===== src/rtl/hazard_ctrl.sv =====
// Pipeline hazard controller: freezes the pipe on outstanding data-memory
// accesses, bubbles the front end after a taken redirect, and stalls one
// cycle on a load-use dependency. Priority: reset > mem hazard > redirect > load-use.
// Optional performance counters are built when HAZARD_PERF_EN is defined;
// otherwise stall_cnt and flush_cnt are tied to zero.
module hazard_ctrl #(
    parameter int unsigned IW        = 32,
    parameter int unsigned RFW       = 5,
    parameter logic [7:0]  TIMEOUT   = 8'd255,
    parameter int unsigned FLUSH_LEN = 2
) (
    input  logic          clk,
    input  logic          rst,
    input  logic [IW-1:0] idinst,
    input  logic [IW-1:0] exeinst,
    input  logic [IW-1:0] meminst,
    input  logic          br_taken,
    input  logic          mem_ready,
    output logic          pc_en,
    output logic          ifid_en,
    output logic          idex_en,
    output logic          exmem_en,
    output logic          ifid_flush,
    output logic          idex_flush,
    output logic          memwb_flush,
    output logic          mem_err,
    output logic [31:0]   stall_cnt,
    output logic [31:0]   flush_cnt
);

    localparam int unsigned OPW = 5;
    localparam int unsigned WCW = 8;
    localparam int unsigned FCW = 2;

    localparam logic [OPW-1:0] OPC_LOAD   = 5'b00000;
    localparam logic [OPW-1:0] OPC_STORE  = 5'b01000;
    localparam logic [OPW-1:0] OPC_OP     = 5'b01100;
    localparam logic [OPW-1:0] OPC_BRANCH = 5'b11000;
    localparam logic [OPW-1:0] OPC_JAL    = 5'b11011;

    localparam logic [FCW-1:0] FLUSH_INIT = FCW'(FLUSH_LEN - 1);

    typedef enum logic [1:0] {
        ST_RUN,
        ST_MEM_WAIT,
        ST_FLUSH
    } state_t;

    state_t         state, state_nxt;
    logic [WCW-1:0] wait_cnt, wait_cnt_nxt;
    logic [FCW-1:0] flush_left, flush_left_nxt;
    logic           flush_pend, flush_pend_nxt;

    logic           redirect_c;
    logic           freeze_c;
    logic           do_run_c;
    logic           do_flush_c;
    logic           mem_hazard_c;
    logic           load_use_c;
    logic           unused_inst;

    // Instruction field decode
    logic [OPW-1:0] id_opc, exe_opc, mem_opc;
    logic [RFW-1:0] rd_exe, rs1_id, rs2_id;

    assign id_opc  = idinst[6:2];
    assign exe_opc = exeinst[6:2];
    assign mem_opc = meminst[6:2];
    assign rd_exe  = exeinst[7 +: RFW];
    assign rs1_id  = idinst[15 +: RFW];
    assign rs2_id  = idinst[20 +: RFW];

    // Only a subset of instruction bits matters here
    assign unused_inst = ^{idinst, exeinst, meminst};

    // Memory access in MEM that has not completed this cycle
    assign mem_hazard_c = ((mem_opc == OPC_LOAD) || (mem_opc == OPC_STORE)) && !mem_ready;

    // Load in EXE whose destination feeds a real source operand of the ID instruction
    assign load_use_c = (exe_opc == OPC_LOAD) && (rd_exe != '0) &&
                        (((rd_exe == rs1_id) && (id_opc != OPC_JAL)) ||
                         ((rd_exe == rs2_id) && ((id_opc == OPC_OP) ||
                                                 (id_opc == OPC_BRANCH) ||
                                                 (id_opc == OPC_STORE))));

    // State and counter registers
    always_ff @(posedge clk) begin
        if (rst) begin
            state      <= ST_RUN;
            wait_cnt   <= '0;
            flush_left <= '0;
            flush_pend <= 1'b0;
        end else begin
            state      <= state_nxt;
            wait_cnt   <= wait_cnt_nxt;
            flush_left <= flush_left_nxt;
            flush_pend <= flush_pend_nxt;
        end
    end

    // Next-state and pipeline control decode
    always_comb begin
        state_nxt      = state;
        wait_cnt_nxt   = wait_cnt;
        flush_left_nxt = flush_left;
        flush_pend_nxt = flush_pend;
        pc_en          = 1'b1;
        ifid_en        = 1'b1;
        idex_en        = 1'b1;
        exmem_en       = 1'b1;
        ifid_flush     = 1'b0;
        idex_flush     = 1'b0;
        memwb_flush    = 1'b0;
        mem_err        = 1'b0;
        redirect_c     = 1'b0;
        freeze_c       = 1'b0;
        do_run_c       = 1'b0;
        do_flush_c     = 1'b0;

        unique case (state)
            ST_RUN:   do_run_c = 1'b1;
            ST_FLUSH: do_flush_c = 1'b1;
            ST_MEM_WAIT: begin
                if (mem_ready) begin
                    // Release cycle behaves as whichever mode the wait interrupted
                    do_run_c   = ~flush_pend;
                    do_flush_c = flush_pend;
                end else if (wait_cnt == TIMEOUT) begin
                    mem_err        = 1'b1;
                    memwb_flush    = 1'b1;
                    flush_pend_nxt = 1'b0;
                    state_nxt      = flush_pend ? ST_FLUSH : ST_RUN;
                end else begin
                    freeze_c     = 1'b1;
                    wait_cnt_nxt = wait_cnt + WCW'(1);
                end
            end
            default: state_nxt = ST_RUN;
        endcase

        if (do_run_c) begin
            flush_pend_nxt = 1'b0;
            if (mem_hazard_c) begin
                freeze_c     = 1'b1;
                wait_cnt_nxt = '0;
                state_nxt    = ST_MEM_WAIT;
            end else if (br_taken) begin
                ifid_flush     = 1'b1;
                idex_flush     = 1'b1;
                redirect_c     = 1'b1;
                flush_left_nxt = FLUSH_INIT;
                state_nxt      = ST_FLUSH;
            end else begin
                state_nxt = ST_RUN;
                if (load_use_c) begin
                    pc_en      = 1'b0;
                    ifid_en    = 1'b0;
                    idex_flush = 1'b1;
                end
            end
        end

        if (do_flush_c) begin
            if (mem_hazard_c) begin
                // Remaining flush count is held until the wait resolves
                freeze_c       = 1'b1;
                wait_cnt_nxt   = '0;
                flush_pend_nxt = 1'b1;
                state_nxt      = ST_MEM_WAIT;
            end else begin
                ifid_flush     = 1'b1;
                flush_pend_nxt = 1'b0;
                if (flush_left == '0) begin
                    state_nxt = ST_RUN;
                end else begin
                    flush_left_nxt = flush_left - FCW'(1);
                    state_nxt      = ST_FLUSH;
                end
            end
        end

        if (freeze_c) begin
            pc_en       = 1'b0;
            ifid_en     = 1'b0;
            idex_en     = 1'b0;
            exmem_en    = 1'b0;
            memwb_flush = 1'b1;
        end

        if (rst) begin
            state_nxt      = ST_RUN;
            wait_cnt_nxt   = '0;
            flush_left_nxt = '0;
            flush_pend_nxt = 1'b0;
            pc_en          = 1'b0;
            ifid_en        = 1'b0;
            idex_en        = 1'b0;
            exmem_en       = 1'b0;
            ifid_flush     = 1'b1;
            idex_flush     = 1'b1;
            memwb_flush    = 1'b1;
            mem_err        = 1'b0;
            redirect_c     = 1'b0;
        end
    end

`ifdef HAZARD_PERF_EN
    logic [31:0] stall_q;
    logic [31:0] flush_q;

    // Stall and redirect event counters, free-running with wrap
    always_ff @(posedge clk) begin
        if (rst) begin
            stall_q <= '0;
            flush_q <= '0;
        end else begin
            if (!pc_en) begin
                stall_q <= stall_q + 32'd1;
            end
            if (redirect_c) begin
                flush_q <= flush_q + 32'd1;
            end
        end
    end

    assign stall_cnt = stall_q;
    assign flush_cnt = flush_q;
`else
    assign stall_cnt = '0;
    assign flush_cnt = '0;
`endif

endmodule


===== config.mk =====
export PLATFORM = ihp-sg13g2
export DESIGN_NAME = hazard_ctrl
export DESIGN_NICKNAME = d
export VERILOG_FILES = /design/src/rtl/hazard_ctrl.sv
export SDC_FILE = /design/constraint.sdc
export NUM_CORES = 1
export LEC_CHECK = 0
export BUFFER_PORTS_ARGS = -buffer_cell sg13g2_buf_4
export CAP_MARGIN = 20
export CORE_UTILIZATION = 38
export CTS_CLUSTER_DIAMETER = 30
export DETAILED_ROUTE_END_ITERATION = 8
export PLACE_DENSITY = 0.93
export SYNTH_ARGS = -nofsm -noshare
export SYNTH_HDL_FRONTEND = slang
export SYNTH_SLANG_ARGS = --single-unit

===== constraint.sdc =====
create_clock -name clk -period 3.7 [get_ports clk]
set_input_delay 0.925 -clock clk [delete_from_list [all_inputs] [get_ports clk]]
set_output_delay 0.925 -clock clk [all_outputs]
set_load 0.03 [all_outputs]

; Yosys cells after proc, flatten, opt, wreduce, memory -nomap -nowiden
; Index checks and enable logic that the tools add are counted.
[op_classes]
add_sub_neg = 2
n_eq_ne = 14
muxes = 65
bitwise_logic = 1
n_reduce_logical = 20
[ops]
columns = op, n
row1 = $mux 8, 7
row2 = $mux 1, 40
row3 = $mux 2, 15
row4 = $eq 5x4->1 const B, 3
row5 = $eq 5x5->1, 2
row6 = $logic_not 5->1, 2
row7 = $add 8x1->8 const B, 1
row8 = $eq 8x8->1 const B, 1
row9 = $ne 4x4->1 const B, 2
row10 = $ne 3x1->1 const B, 2
row11 = $reduce_and 3->1, 2
row12 = $reduce_bool 3->1, 2
row13 = $eq 5x5->1 const B, 1
row14 = $logic_and 1x1->1, 5
row15 = $ne 5x5->1 const B, 1
row16 = $reduce_bool 5->1, 1
row17 = $logic_not 2->1, 2
row18 = $logic_or 1x1->1, 4
row19 = $pmux 1 s2, 2
row20 = $pmux 2 s2, 1
row21 = $eq 2x1->1 const B, 1
row22 = $eq 2x2->1 const B, 1
row23 = $reduce_or 2->1, 1
row24 = $sub 2x1->2 const B, 1
row25 = 2 further kinds, 2
[word_totals]
reg_bits = 13
input_bits = 100
output_inout_bits = 72
elab_cells = 106

; Depth between registers and ports, before layout
; Gate-level depths: netlist of run 1.
[depth]
ltp_word = 12
depth_mapped = 7
mapped_depth_nobuf = 5

; Worst setup path before layout of run 1
; No wires, ideal clock.
[synth_timing]
path_type = input to output
start = input port meminst[3]
end = output port pc_en
t_arrival_ns = 1.931
t_required_ns = 2.775
slack_ns = 0.844
cell_stages = 6
n_path_buf = 1
cell_sequence = or2_1 -> or4_1 -> nand4_1 -> a21oi_1 -> a221oi_1 -> buf_1
[synth_between]
elab_chain_len = 9
elab_cells_between_ends = 12
cone_classes = 1 x eq/ne / 8 x mux / 3 x reduce/logical
[synth_rtl]
columns = element, line
row1 = start: declaration, 16  ; input logic [IW-1:0] meminst,
row2 = $eq 5x4->1 or $logic_not 5->1 (tied branches), 77  ; assign mem_hazard_c = ((mem_opc == OPC_LOAD) || (mem_opc == OPC_STORE)) && !mem_ready;
row3 = $logic_or 1x1->1 *, 77
row4 = $logic_and 1x1->1 *, 77
row5 = $mux 1, 143  ; if (mem_hazard_c) begin
row6 = $mux 1, 141  ; if (do_run_c) begin
row7 = $mux 1, 164  ; if (mem_hazard_c) begin
row8 = $mux 1, 163  ; if (do_flush_c) begin
row9 = $mux 1 * (2 in series), -
row10 = end: declaration, 19  ; output logic pc_en,
; Every way passes the cells marked *; elsewhere a longest branch is shown, timed or not.

; Worst setup path in the final report of run 1
[layout_timing]
start = input port meminst[3]
end = output port idex_en
[layout_between]
elab_chain_len = 9
elab_cells_between_ends = 10
cone_classes = 1 x eq/ne / 6 x mux / 3 x reduce/logical
[layout_rtl]
columns = element, line
row1 = $eq 5x4->1 or $logic_not 5->1 (tied branches), 77
row2 = $logic_or 1x1->1 *, 77
row3 = $logic_and 1x1->1 *, 77
row4 = $mux 1, 143
row5 = $mux 1, 141
row6 = $mux 1, 164
row7 = $mux 1 *, 163
row8 = $mux 1 *, 182  ; if (freeze_c) begin
row9 = $mux 1 *, 190  ; if (rst) begin
row10 = end: declaration, 21  ; output logic idex_en,
; Marked as above.

==> results of run 1 <==
[per-layer routing]
metal | vias up | share of wire, %
Metal1 | 588 | -
Metal4 | 0 | 2.4
Metal2 | 479 | 56
Metal5 | - | 0
Metal3 | 18 | 42
[worst max path at each step]
| stage | endpoint | slack [ns] | depth (start not counted) |
|---|---|---|---|
| CTS | idex_en | 0.77 | 8 |
| finish | idex_en | 0.78 | 8 |
| global placement | idex_en | 0.83 | 8 |
| detailed placement | idex_en | 0.77 | 8 |
| floorplan | pc_en | 0.84 | 6 |
| global route | idex_en | 0.62 | 8 |
[cell usage after synthesis, types with 2 or more instances]
cell type	number	area share [%]
sg13g2_a21o_1	2	1.2
sg13g2_a21oi_1	13	5.5
sg13g2_a221oi_1	2	1.3
sg13g2_and2_1	3	1.3
sg13g2_buf_1	68	23
sg13g2_dfrbpq_1	13	29
sg13g2_inv_1	5	1.3
sg13g2_nand2_1	10	3.4
sg13g2_nand2b_1	9	3.8
sg13g2_nand3_1	3	1.3
sg13g2_nand4_1	6	3.0
sg13g2_nor2_1	7	2.4
sg13g2_nor2b_1	5	2.1
sg13g2_nor3_1	5	2.1
sg13g2_nor4_1	4	2.0
sg13g2_o21ai_1	6	2.5
sg13g2_or2_1	3	1.3
sg13g2_xnor2_1	4	2.7
sg13g2_xor2_1	6	4.0
[worst max-delay path, stage by stage]
cell,delay [ns]
sg13g2_buf_4,0.06
sg13g2_or2_1,0.11
sg13g2_nor4_1,0.26
sg13g2_nand2b_1,0.15
sg13g2_nand2_1,0.12
sg13g2_buf_1,0.18
sg13g2_nor2b_1,0.09
sg13g2_buf_4,0.10
[final cells by class]
cell class / count / area, µm²
fillers: 319 / 2531
multi-input cells: 97 / 987.0
flip-flops and latches: 13 / 636.9
repair buffers: 41 / 587.9
tie cells: 77 / 558.8
clock buffers: 3 / 43.55
inverters: 5 / 27.22
clock inverters: 1 / 5.443
[metrics by stage]
| stage | power, mW | worst slack [ns] | utilization (%) |
|---|---|---|---|
| after CTS | 0.3448 | 0.7677 | 52.94 |
| after global routing | 0.3610 | 0.6236 | 52.94 |
| after floorplan | 0.2687 | 0.8444 | - |
| after detailed placement | 0.2855 | 0.7724 | 52.02 |
| final | 0.3473 | 0.7782 | 52.94 |
| after global placement | 0.2841 | 0.8337 | 52.02 |
[power groups by stage]
stage / Combinational (mW) / Sequential [mW] / Clock (mW)
after floorplan: 0.0730 / 0.196 / 0
after global placement: 0.0880 / 0.196 / 0
after detailed placement: 0.0893 / 0.196 / 0
after CTS: 0.0895 / 0.193 / 0.0619
after global routing: 0.0998 / 0.194 / 0.0676
final: 0.0930 / 0.194 / 0.0607
[kinds of logic (layout without fill, tap and decap cells)]
family	after synthesis	in the layout	share of synthesized area [%]
buffers and inverters	73	50	24.12
and+or+nand+nor	62	62	27.14
AOI/OAI and AO/OA	24	24	11.01
DFF	13	13	29.50
xor gates and xnor gates	10	10	6.723
other	2	77	0.6723
muxes	1	1	0.8404
[flip-flops by register name, summed over array words and instances (netlist names)]
name,flops
flush_left,2
state,2
wait_cnt,8
flush_pend,1
==> results.sh, run 1 <==
export IMPL_run_status="completed"
export IMPL_leakage_nw=172.5
export IMPL_cts_max_path_buffers=2
export IMPL_p_int_mw=0.2521
export IMPL_drv_max_cap_violation_count=0
export IMPL_clock_latency_ns=0.17
export IMPL_final_period_utilization_pct=78.97
export IMPL_netlist_instances=185
export IMPL_worst_setup_hold_path_clk_slew_ns=0.05
export IMPL_synth_ff_type="sg13g2_dfrbpq_1"
export IMPL_critical_path_fanout_max=8
export IMPL_num_tap_cells=0
export IMPL_clock_tree_htree_level_count=1
export IMPL_cts_made_buffers=3
export IMPL_cts_hold_fix_buffers=0
export IMPL_post_drt_via_cell_ratio=4.578
export IMPL_clock_tree_from_tritoncts="built"
export IMPL_fin_worst_hold_slack_ns=0.3044
export IMPL_die_area_um2=12180
export IMPL_hold_path_endpoint="wait_cnt[7]$_SDFF_PP0_"
export IMPL_finalInstanceArea_um2=2847
export IMPL_first_global_vias=1140
export IMPL_synth_seq_area_share_pct=29.50
export IMPL_antenna_found_initial=0
export IMPL_metal2_length_mm=2.891
export IMPL_grt_busiest_layer="Metal2"
export IMPL_share_clk_of_total_power_pct=17.5
export IMPL_initial_utilization_pct=40.15
export IMPL_route_antenna_remaining_nets=0
export IMPL_combPwrFrac_pct=26.8
export IMPL_fp_dieW_um=110.4
export IMPL_mostFrequentLayoutCell="sg13g2_tielo"
export IMPL_regToRegEndpoint="wait_cnt[6]$_SDFF_PP0_"
export IMPL_r2r_worst_path_cells=5
export IMPL_drtIter0Drc=41
export IMPL_launch_point_of_the_critical_path="meminst[3]"
export IMPL_placement_io_buffers=40
export IMPL_syn_area_per_cell_um2=11.67
export IMPL_setup_reg_to_reg_worst_slack_ns=2.43
export IMPL_vias=1085
export IMPL_dr_wl_metal4_um=126
export IMPL_buffer_count_from_post_cts_setup_fixing=0
export IMPL_worst_slew_pin_slew_ns=0.3147
export IMPL_grtUsagemetal3_pct=8.073
export IMPL_drv_fanout=0
export IMPL_hold_class="flip-flop to flip-flop"
export IMPL_post_cts_resized=0
export IMPL_power_switching_share_pct=27.36
export IMPL_grt_use_metal2_pct=15.52
export IMPL_final_min_clock_period_ns=2.922
export IMPL_final_instance_count_excl_fill=237
export IMPL_metal4_usage_pct=0.2771
export IMPL_worst_endpoint_required_ns=2.77
export IMPL_placed_area_um2=2798
export IMPL_die_y_um=110.4
export IMPL_netSwitchingPower_mw=0.09502
export IMPL_dp_hpwl_mm=4.683
export IMPL_gr_total_overflow=0
export IMPL_diodes_inserted=0
export IMPL_arrival_ns=2.00
export IMPL_ys_warn_count=1
export IMPL_ctsRootBufferMaster="sg13g2_buf_4"
export IMPL_timing_max_slew_rel_slack_pct=87.45
export IMPL_maxSlewViolCount=0
export IMPL_worstHoldPathCells=2
export IMPL_numPlacedInstances=233
export IMPL_globalplace_congestion=0.5318
export IMPL_area_growth_pct=31.85
export IMPL_core_area_um2=5378
export IMPL_yosysUniqueCellTypes=30
export IMPL_fin_skew_ns=0.0006817
export IMPL_timing_worst_setup_path_type="input port to primary output"
export IMPL_setup_repair_after_global_routing_missed_its_margin="false"
export IMPL_final_cell_mix="sg13g2_tielo (64), sg13g2_buf_4 (43), sg13g2_a21oi_1 (13), sg13g2_dfrbpq_1 (13), sg13g2_tiehi (13)"
export IMPL_power_per_cell_area_nw_per_um2=122.0
export IMPL_wl_per_instance_um=21.86
export IMPL_net_count_reported_at_finish=338
export IMPL_drt_pass_1_iters=4
export IMPL_finalSetupTns_ns=0
export IMPL_hold_violations=0
export IMPL_setup_viol_count_final=0
export IMPL_cts_sinks=13
export IMPL_pin_count_of_the_biggest_net_entering_global_routing=9
export IMPL_syn_cell_area_um2=2159
export IMPL_grt_util_all_layers_pct=5.710
export IMPL_startpoint_type="input port"
export IMPL_boundaryPins=172
export IMPL_fmax_mhz=342.3
export IMPL_wirelength_mm=5.181
export IMPL_kind_of_end_point_of_the_critical_path="primary output"
export IMPL_vdd_ir_drop_max_uv=1496
export IMPL_grt_pass1_wl_mm=7.732
export IMPL_rows=19
export IMPL_detail_route_drc_violations=0
export IMPL_worst_r2r_startpoint="state[0]$_SDFFE_PP0P_"
export IMPL_min_from="wait_cnt[7]$_SDFF_PP0_"
export IMPL_seq_power_share_pct=55.7
export IMPL_routed_wl_metal3_mm=2.162
export IMPL_ys_seq_elements=13
export IMPL_post_route_cells_drive_above_1_share_pct=19.41
Power figures use the tool's default switching activity.
==> inputs of run 2 (changes only) <==
--- a/config.mk
+++ b/config.mk
@@ -5,12 +5,13 @@
 export SDC_FILE = /design/constraint.sdc
 export NUM_CORES = 1
 export LEC_CHECK = 0
+export ABC_AREA = 1
 export BUFFER_PORTS_ARGS = -buffer_cell sg13g2_buf_4
 export CAP_MARGIN = 20
-export CORE_UTILIZATION = 38
+export CORE_UTILIZATION = 32
 export CTS_CLUSTER_DIAMETER = 30
 export DETAILED_ROUTE_END_ITERATION = 8
-export PLACE_DENSITY = 0.93
+export PLACE_DENSITY = 0.83
 export SYNTH_ARGS = -nofsm -noshare
 export SYNTH_HDL_FRONTEND = slang
 export SYNTH_SLANG_ARGS = --single-unit
==> constraint.sdc (replaced) <==
create_clock -name clk -period 2.4 [get_ports clk]
set_input_delay 0.6 -clock clk [delete_from_list [all_inputs] [get_ports clk]]
set_output_delay 0.6 -clock clk [all_outputs]
set_load 0.03 [all_outputs]
==> run 2 against run 1 <==
- combinational power up 59%
- hold slack worse by 0.019 ns
- final area up 3.3%
- synthesized area up 3.9%
- sequential power up 54%
- total power up 55%
- die area up 16%
- clock skew about the same
- non-clock buffer count down 1
- utilization down 8.3 points
- flip-flop and latch count unchanged
- global-route usage down 0.96 points
- critical path type unchanged
==> results.sh, run 2 <==
export IMPL_clock_tree_htree_level_count=1
export IMPL_worst_slew_pin_slew_ns=0.2042
export IMPL_placed_area_um2=2890
export IMPL_rows=21
export IMPL_fin_skew_ns=0.0006180
export IMPL_yosysUniqueCellTypes=23
export IMPL_fillCellCount=437
export IMPL_synth_largest_type_area_fraction_pct=28.38
export IMPL_synth_seq_area_share_pct=28.38
export IMPL_leakage_nw=236.9
export IMPL_clock_tree_from_tritoncts="built"
export IMPL_final_period_utilization_pct=89.60
export IMPL_buffer_count_from_post_cts_setup_fixing=0
export IMPL_syn_area_per_cell_um2=10.59
export IMPL_gr_total_overflow=0
export IMPL_final_min_clock_period_ns=2.150
export IMPL_finalInstanceArea_um2=2939
export IMPL_arrival_ns=1.55
export IMPL_boundaryPins=172
export IMPL_worstHoldPathCells=2
export IMPL_cts_max_path_buffers=2
export IMPL_sequential_cell_area_um2=636.9
export IMPL_vdd_ir_drop_max_uv=1162
export IMPL_cts_hold_fix_buffers=0
export IMPL_clock_latency_ns=0.17
export IMPL_syn_cell_area_um2=2244
export IMPL_routed_wl_metal3_mm=2.097
export IMPL_kind_of_end_point_of_the_critical_path="primary output"
export IMPL_power_per_cell_area_nw_per_um2=182.8
export IMPL_vias=1082
export IMPL_grt_busiest_layer="Metal2"
export IMPL_dr_wl_metal4_um=77
export IMPL_placement_io_buffers=40
export IMPL_cts_made_buffers=3
export IMPL_fp_dieW_um=118.8
export IMPL_multiInputGateArea_um2=1011
export IMPL_final_cell_mix="sg13g2_tielo (64), sg13g2_buf_4 (43), sg13g2_nand2_1 (29)"
export IMPL_diodes_inserted=0
export IMPL_first_global_vias=1171
export IMPL_metal2_length_mm=2.910
export IMPL_preCtsSetupSlack_ns=0.2521
export IMPL_netlist_top_cell_by_area="sg13g2_dfrbpq_1"
export IMPL_route_antenna_remaining_nets=0
export IMPL_timing_worst_setup_path_type="input port to primary output"
export IMPL_setup_viol_count_final=0
export IMPL_drv_fanout=0
export IMPL_post_route_cells_drive_above_1_share_pct=19.25
export IMPL_worst_setup_hold_path_clk_slew_ns=0.05
export IMPL_setup_repair_after_global_routing_missed_its_margin="false"
export IMPL_grt_pass1_wl_mm=7.538
export IMPL_mostFrequentLayoutCell="sg13g2_tielo"
export IMPL_metal4_usage_pct=0
export IMPL_wirelength_mm=5.085
export IMPL_min_from="flush_left[1]$_SDFF_PP0_"
export IMPL_hold_class="flip-flop to flip-flop"
export IMPL_reg_top3="wait_cnt (8), flush_left (2), state (2)"
export IMPL_die_y_um=118.8
export IMPL_registers_top_by_ff_count="wait_cnt"
export IMPL_hold_path_endpoint="flush_left[1]$_SDFF_PP0_"
export IMPL_dp_hpwl_mm=4.687
export IMPL_largest_register_ffs=8
export IMPL_finalSetupTns_ns=0
export IMPL_run_status="completed"
export IMPL_maxSlewViolCount=0
export IMPL_setup_reg_to_reg_worst_slack_ns=1.33
export IMPL_worst_r2r_startpoint="state[1]$_SDFFE_PP0P_"
export IMPL_drv_max_cap_violation_count=0
export IMPL_net_count_reported_at_finish=366
export IMPL_globalplace_congestion=0.5769
export IMPL_grt_util_all_layers_pct=4.746
export IMPL_worst_endpoint_required_ns=1.80
export IMPL_area_growth_pct=30.96
export IMPL_final_instance_count_excl_fill=265
export IMPL_pin_count_of_the_biggest_net_entering_global_routing=9
export IMPL_hold_violations=0
export IMPL_wl_per_instance_um=19.19
export IMPL_initial_utilization_pct=34.05
export IMPL_numPlacedInstances=261
export IMPL_cts_sinks=13
export IMPL_netlist_instances=212
export IMPL_antenna_found_initial=0
export IMPL_grtUsagemetal3_pct=6.964
export IMPL_num_tap_cells=0
export IMPL_ctsRootBufferMaster="sg13g2_buf_4"
export IMPL_report_power_total_mw=0.5374
export IMPL_core_area_um2=6592
export IMPL_ys_top_cells_by_area="sg13g2_dfrbpq_1 (28%), sg13g2_buf_1 (21%), sg13g2_nand2_1 (9.4%)"
export IMPL_r2r_worst_path_cells=6
export IMPL_post_drt_via_cell_ratio=4.083
export IMPL_post_cts_resized=0
export IMPL_ys_warn_count=1
export IMPL_regToRegEndpoint="wait_cnt[6]$_SDFF_PP0_"
export IMPL_die_area_um2=14100
export IMPL_drt_pass_1_iters=4
export IMPL_yosys_cell_count_top_type="sg13g2_buf_1"
export IMPL_detail_route_drc_violations=0
export IMPL_timing_final_ws_setup_ns=0.2496
export IMPL_startpoint_type="input port"
export IMPL_drtIter0Drc=43
export IMPL_timing_max_slew_rel_slack_pct=91.86
export IMPL_ys_top_cells_by_count="sg13g2_buf_1 (66), sg13g2_nand2_1 (29), sg13g2_nor2_1 (22), sg13g2_inv_1 (17), sg13g2_dfrbpq_1 (13)"
export IMPL_grt_use_metal2_pct=12.74
export IMPL_synth_ff_type="sg13g2_dfrbpq_1"
export IMPL_fmax_mhz=465.0
export IMPL_ys_seq_elements=13
export IMPL_critical_path_fanout_max=4
[run 2: area by class of cell]
cell class                 count  share of cell area (%)
clock inverter                 1                  0.1852
multi-input combinational    113                   34.38
sequential                    13                   21.67
tie                           77                   19.01
clock buffer                   3                   1.481
timing repair buffer          40                   19.75
inverter                      18                   3.519
[run 2: where the power goes]
part | switching (mW) | internal [mW]
clock | 0.0437 | 0.0473
combinational | 0.101 | 0.0470
sequential | 0.00176 | 0.297
[run 2: through the flow]
stage	hold slack [ns]	utilization, %
finish	0.2858	44.59
global route	0.3059	44.59
CTS	0.2841	44.59
detailed placement	0.2715	43.85
global placement	0.2649	43.85
floorplan	0.2541	-
[run 2: how the worst max path moves through the flow]
stage                     slack (ns)  startpoint  cells after the start  endpoint
after CTS                       0.25   mem_ready                      7     pc_en
final                           0.25   mem_ready                      7     pc_en
after global placement          0.28   mem_ready                      7   ifid_en
after detailed placement        0.25   mem_ready                      7     pc_en
after global routing            0.13   mem_ready                      7     pc_en
after floorplan                 0.15   mem_ready                      6     pc_en
[run 2: worst max-delay path, stage by stage]
cell,delay (ns)
sg13g2_buf_4,0.06
sg13g2_nand2_1,0.04
sg13g2_o21ai_1,0.12
sg13g2_o21ai_1,0.21
sg13g2_nor2b_2,0.22
sg13g2_nor2b_1,0.16
sg13g2_buf_4,0.14
[run 2: logic make-up (layout without fill, tap and decap cells)]
logic type / Yosys count / count (layout) / share of synthesized area, %
AOI/OAI and AO/OA: 19 / 19 / 7.680
DFF: 13 / 13 / 28.38
other: 2 / 77 / 0.6467
buffers and inverters: 84 / 62 / 25.95
xor gates and xnor gates: 9 / 9 / 5.821
and+or+nand+nor: 85 / 85 / 31.53
[run 2: routing by layer]
metal / up-vias / share of wire, %
Metal1: 632 / -
Metal2: 438 / 57
Metal3: 12 / 41
Metal4: 0 / 1.5
Metal5: - / 0
==> inputs of run 3 (changes only) <==
--- a/config.mk
+++ b/config.mk
@@ -9,9 +9,9 @@
 export BUFFER_PORTS_ARGS = -buffer_cell sg13g2_buf_4
 export CAP_MARGIN = 20
 export CORE_UTILIZATION = 32
-export CTS_CLUSTER_DIAMETER = 30
+export CTS_CLUSTER_DIAMETER = 40
 export DETAILED_ROUTE_END_ITERATION = 8
-export PLACE_DENSITY = 0.83
+export PLACE_DENSITY = 0.78
 export SYNTH_ARGS = -nofsm -noshare
 export SYNTH_HDL_FRONTEND = slang
 export SYNTH_SLANG_ARGS = --single-unit
==> run 3 against run 2 <==
- cell count unchanged
- register-to-register slack about the same
- clock power increased by 2.2%
- hold slack improved by 0.0032 ns
- combinational power about the same
- critical path type unchanged
- highest routed layer unchanged
==> results.sh, run 3 (same netlist as run 2, synthesis figures left out) <==
export IMPL_run_status="completed"
export IMPL_largest_register_ffs=8
export IMPL_preCtsSetupSlack_ns=0.2674
export IMPL_crit_chain="buf_4 > nand2_1 > o21ai_1 > o21ai_1 > nor2b_2 > nor2b_1 > buf_4"
export IMPL_mostFrequentLayoutCell="sg13g2_tielo"
export IMPL_setup_viol_count_final=0
export IMPL_cp_slowest_stage_delay_ns=0.21
export IMPL_critical_path_fanout_max=4
export IMPL_post_route_cells_drive_above_1_share_pct=19.25
export IMPL_regToRegEndpoint="wait_cnt[2]$_SDFF_PP0_"
export IMPL_setup_reg_to_reg_worst_slack_ns=1.33
export IMPL_fmax_mhz=468.1
export IMPL_gr_total_overflow=0
export IMPL_final_period_utilization_pct=89.02
export IMPL_clock_tree_htree_level_count=1
export IMPL_hold_path_endpoint="flush_left[1]$_SDFF_PP0_"
export IMPL_setup_repair_after_global_routing_missed_its_margin="false"
export IMPL_vias=1082
export IMPL_initial_utilization_pct=34.05
export IMPL_cts_max_path_buffers=2
export IMPL_placement_io_buffers=40
export IMPL_drt_pass_1_iters=4
export IMPL_min_from="flush_left[1]$_SDFF_PP0_"
export IMPL_leakage_nw=236.9
export IMPL_timing_worst_setup_path_type="input port to primary output"
export IMPL_fin_skew_ns=0.0002148
export IMPL_area_growth_pct=30.96
export IMPL_kind_of_end_point_of_the_critical_path="primary output"
export IMPL_worst_setup_hold_path_clk_slew_ns=0.05
export IMPL_grt_pass1_wl_mm=7.401
export IMPL_detail_route_drc_violations=0
export IMPL_report_power_total_mw=0.5398
export IMPL_wl_per_instance_um=19.22
export IMPL_timing_final_ws_setup_ns=0.2635
export IMPL_vdd_ir_drop_max_uv=1191
export IMPL_ctsRootBufferMaster="sg13g2_buf_4"
export IMPL_grt_util_all_layers_pct=4.695
export IMPL_pin_count_of_the_biggest_net_entering_global_routing=9
export IMPL_timing_max_slew_rel_slack_pct=91.70
export IMPL_cts_made_buffers=3
export IMPL_power_per_cell_area_nw_per_um2=183.6
export IMPL_worst_endpoint_required_ns=1.80
export IMPL_startpoint_type="input port"
export IMPL_drv_fanout=0
export IMPL_core_area_um2=6592
export IMPL_power_switching_share_pct=27.55
export IMPL_clock_latency_ns=0.17
export IMPL_net_count_reported_at_finish=366
export IMPL_registers_top_by_ff_count="wait_cnt"
export IMPL_seq_power_share_pct=55.2
export IMPL_final_cell_mix="sg13g2_tielo (64), sg13g2_buf_4 (43), sg13g2_nand2_1 (29)"
export IMPL_die_y_um=118.8
export IMPL_rows=21
export IMPL_arrival_ns=1.54
export IMPL_drv_max_cap_violation_count=0
export IMPL_post_drt_via_cell_ratio=4.083
export IMPL_p_int_mw=0.3908
export IMPL_dp_hpwl_mm=4.705
export IMPL_share_clk_of_total_power_pct=17.3
export IMPL_hold_class="flip-flop to flip-flop"
export IMPL_fp_dieW_um=118.8
export IMPL_wirelength_mm=5.094
export IMPL_hold_violations=0
export IMPL_reg_top3="wait_cnt (8), flush_left (2), state (2)"
export IMPL_globalplace_congestion=0.5455
export IMPL_metal2_length_mm=3.036
export IMPL_combPwrFrac_pct=27.5
export IMPL_worstHoldPathCells=2
export IMPL_antenna_found_initial=0
export IMPL_netSwitchingPower_mw=0.1487
export IMPL_diodes_inserted=0
export IMPL_worst_r2r_startpoint="state[1]$_SDFFE_PP0P_"
export IMPL_die_area_um2=14100
export IMPL_timing_critical_path_max_delay_family="simple AND/OR/NAND/NOR gates"
export IMPL_critPathSlowestCell="sg13g2_o21ai_1"
export IMPL_routed_wl_metal3_mm=2.032
export IMPL_drtIter0Drc=26
export IMPL_critical_path_buf_inv_count=2
export IMPL_route_antenna_remaining_nets=0
export IMPL_boundaryPins=172
export IMPL_buffer_count_from_post_cts_setup_fixing=0
export IMPL_num_tap_cells=0
export IMPL_worst_slew_pin_slew_ns=0.2082
export IMPL_finalSetupTns_ns=0
export IMPL_final_min_clock_period_ns=2.137
export IMPL_maxSlewViolCount=0
export IMPL_cts_hold_fix_buffers=0
export IMPL_cts_sinks=13
export IMPL_dr_wl_metal4_um=25
export IMPL_post_cts_resized=0
export IMPL_first_global_vias=1115
export IMPL_clock_tree_from_tritoncts="built"
export IMPL_r2r_worst_path_cells=6
## run 3: cell counts in the layout (fill, tap and decap cells not counted)
No cell type changed its count.
## run 3: worst register-to-register path: stages, from the launching register on
cell and delay (ns):
sg13g2_dfrbpq_1 0.22, sg13g2_inv_4 0.03, sg13g2_nand2_1 0.05, sg13g2_o21ai_1 0.12, sg13g2_o21ai_1 0.21, sg13g2_nand2_2 0.18
sg13g2_nor3_1 0.12
## run 3: per-layer routing
metal | vias to the layer above | part of all wire (%) | global-route usage [%]
Metal2 | 448 | 60 | 12.91
Metal1 | 632 | - | -
Metal5 | - | 0 | 0
Metal4 | 0 | 0.49 | 0
Metal3 | 2 | 40 | 6.658
## run 3: worst max path at each step
stage | start | endpoint | cells past startpoint
2_1_floorplan | mem_ready | pc_en | 6
6_report | mem_ready | pc_en | 7
5_1_grt | mem_ready | ifid_en | 7
3_3_place_gp | mem_ready | ifid_en | 7
3_5_place_dp | mem_ready | pc_en | 7
4_1_cts | mem_ready | pc_en | 7
## run 3: area by class of cell
cell class,count,area (µm²)
clock buffer,3,43.55
clock inverter,1,5.443
fill,437,3652
inverter,18,103.4
multi-input combinational,113,1011
sequential,13,636.9
tie,77,558.8
timing repair buffer,40,580.6
## run 3: power by group through the flow
stage | registers [mW] | logic, mW | clock network (mW)
CTS | 0.298 | 0.144 | 0.0961
finish | 0.298 | 0.148 | 0.0932
global route | 0.298 | 0.161 | 0.104
detailed placement | 0.302 | 0.144 | 0
floorplan | 0.302 | 0.119 | 0
global placement | 0.302 | 0.142 | 0
## run 3: metrics by stage
step                      instance area, µm²  utilization, %  hold WS [ns]  instances
final                                   2939           44.59        0.2890        265
after global routing                    2939           44.59        0.3080        265
after detailed placement                2890           43.85        0.2785        261
after CTS                               2939           44.59        0.2923        265
after floorplan                         2789               -        0.2541        287
after global placement                  2890           43.85        0.2650        261
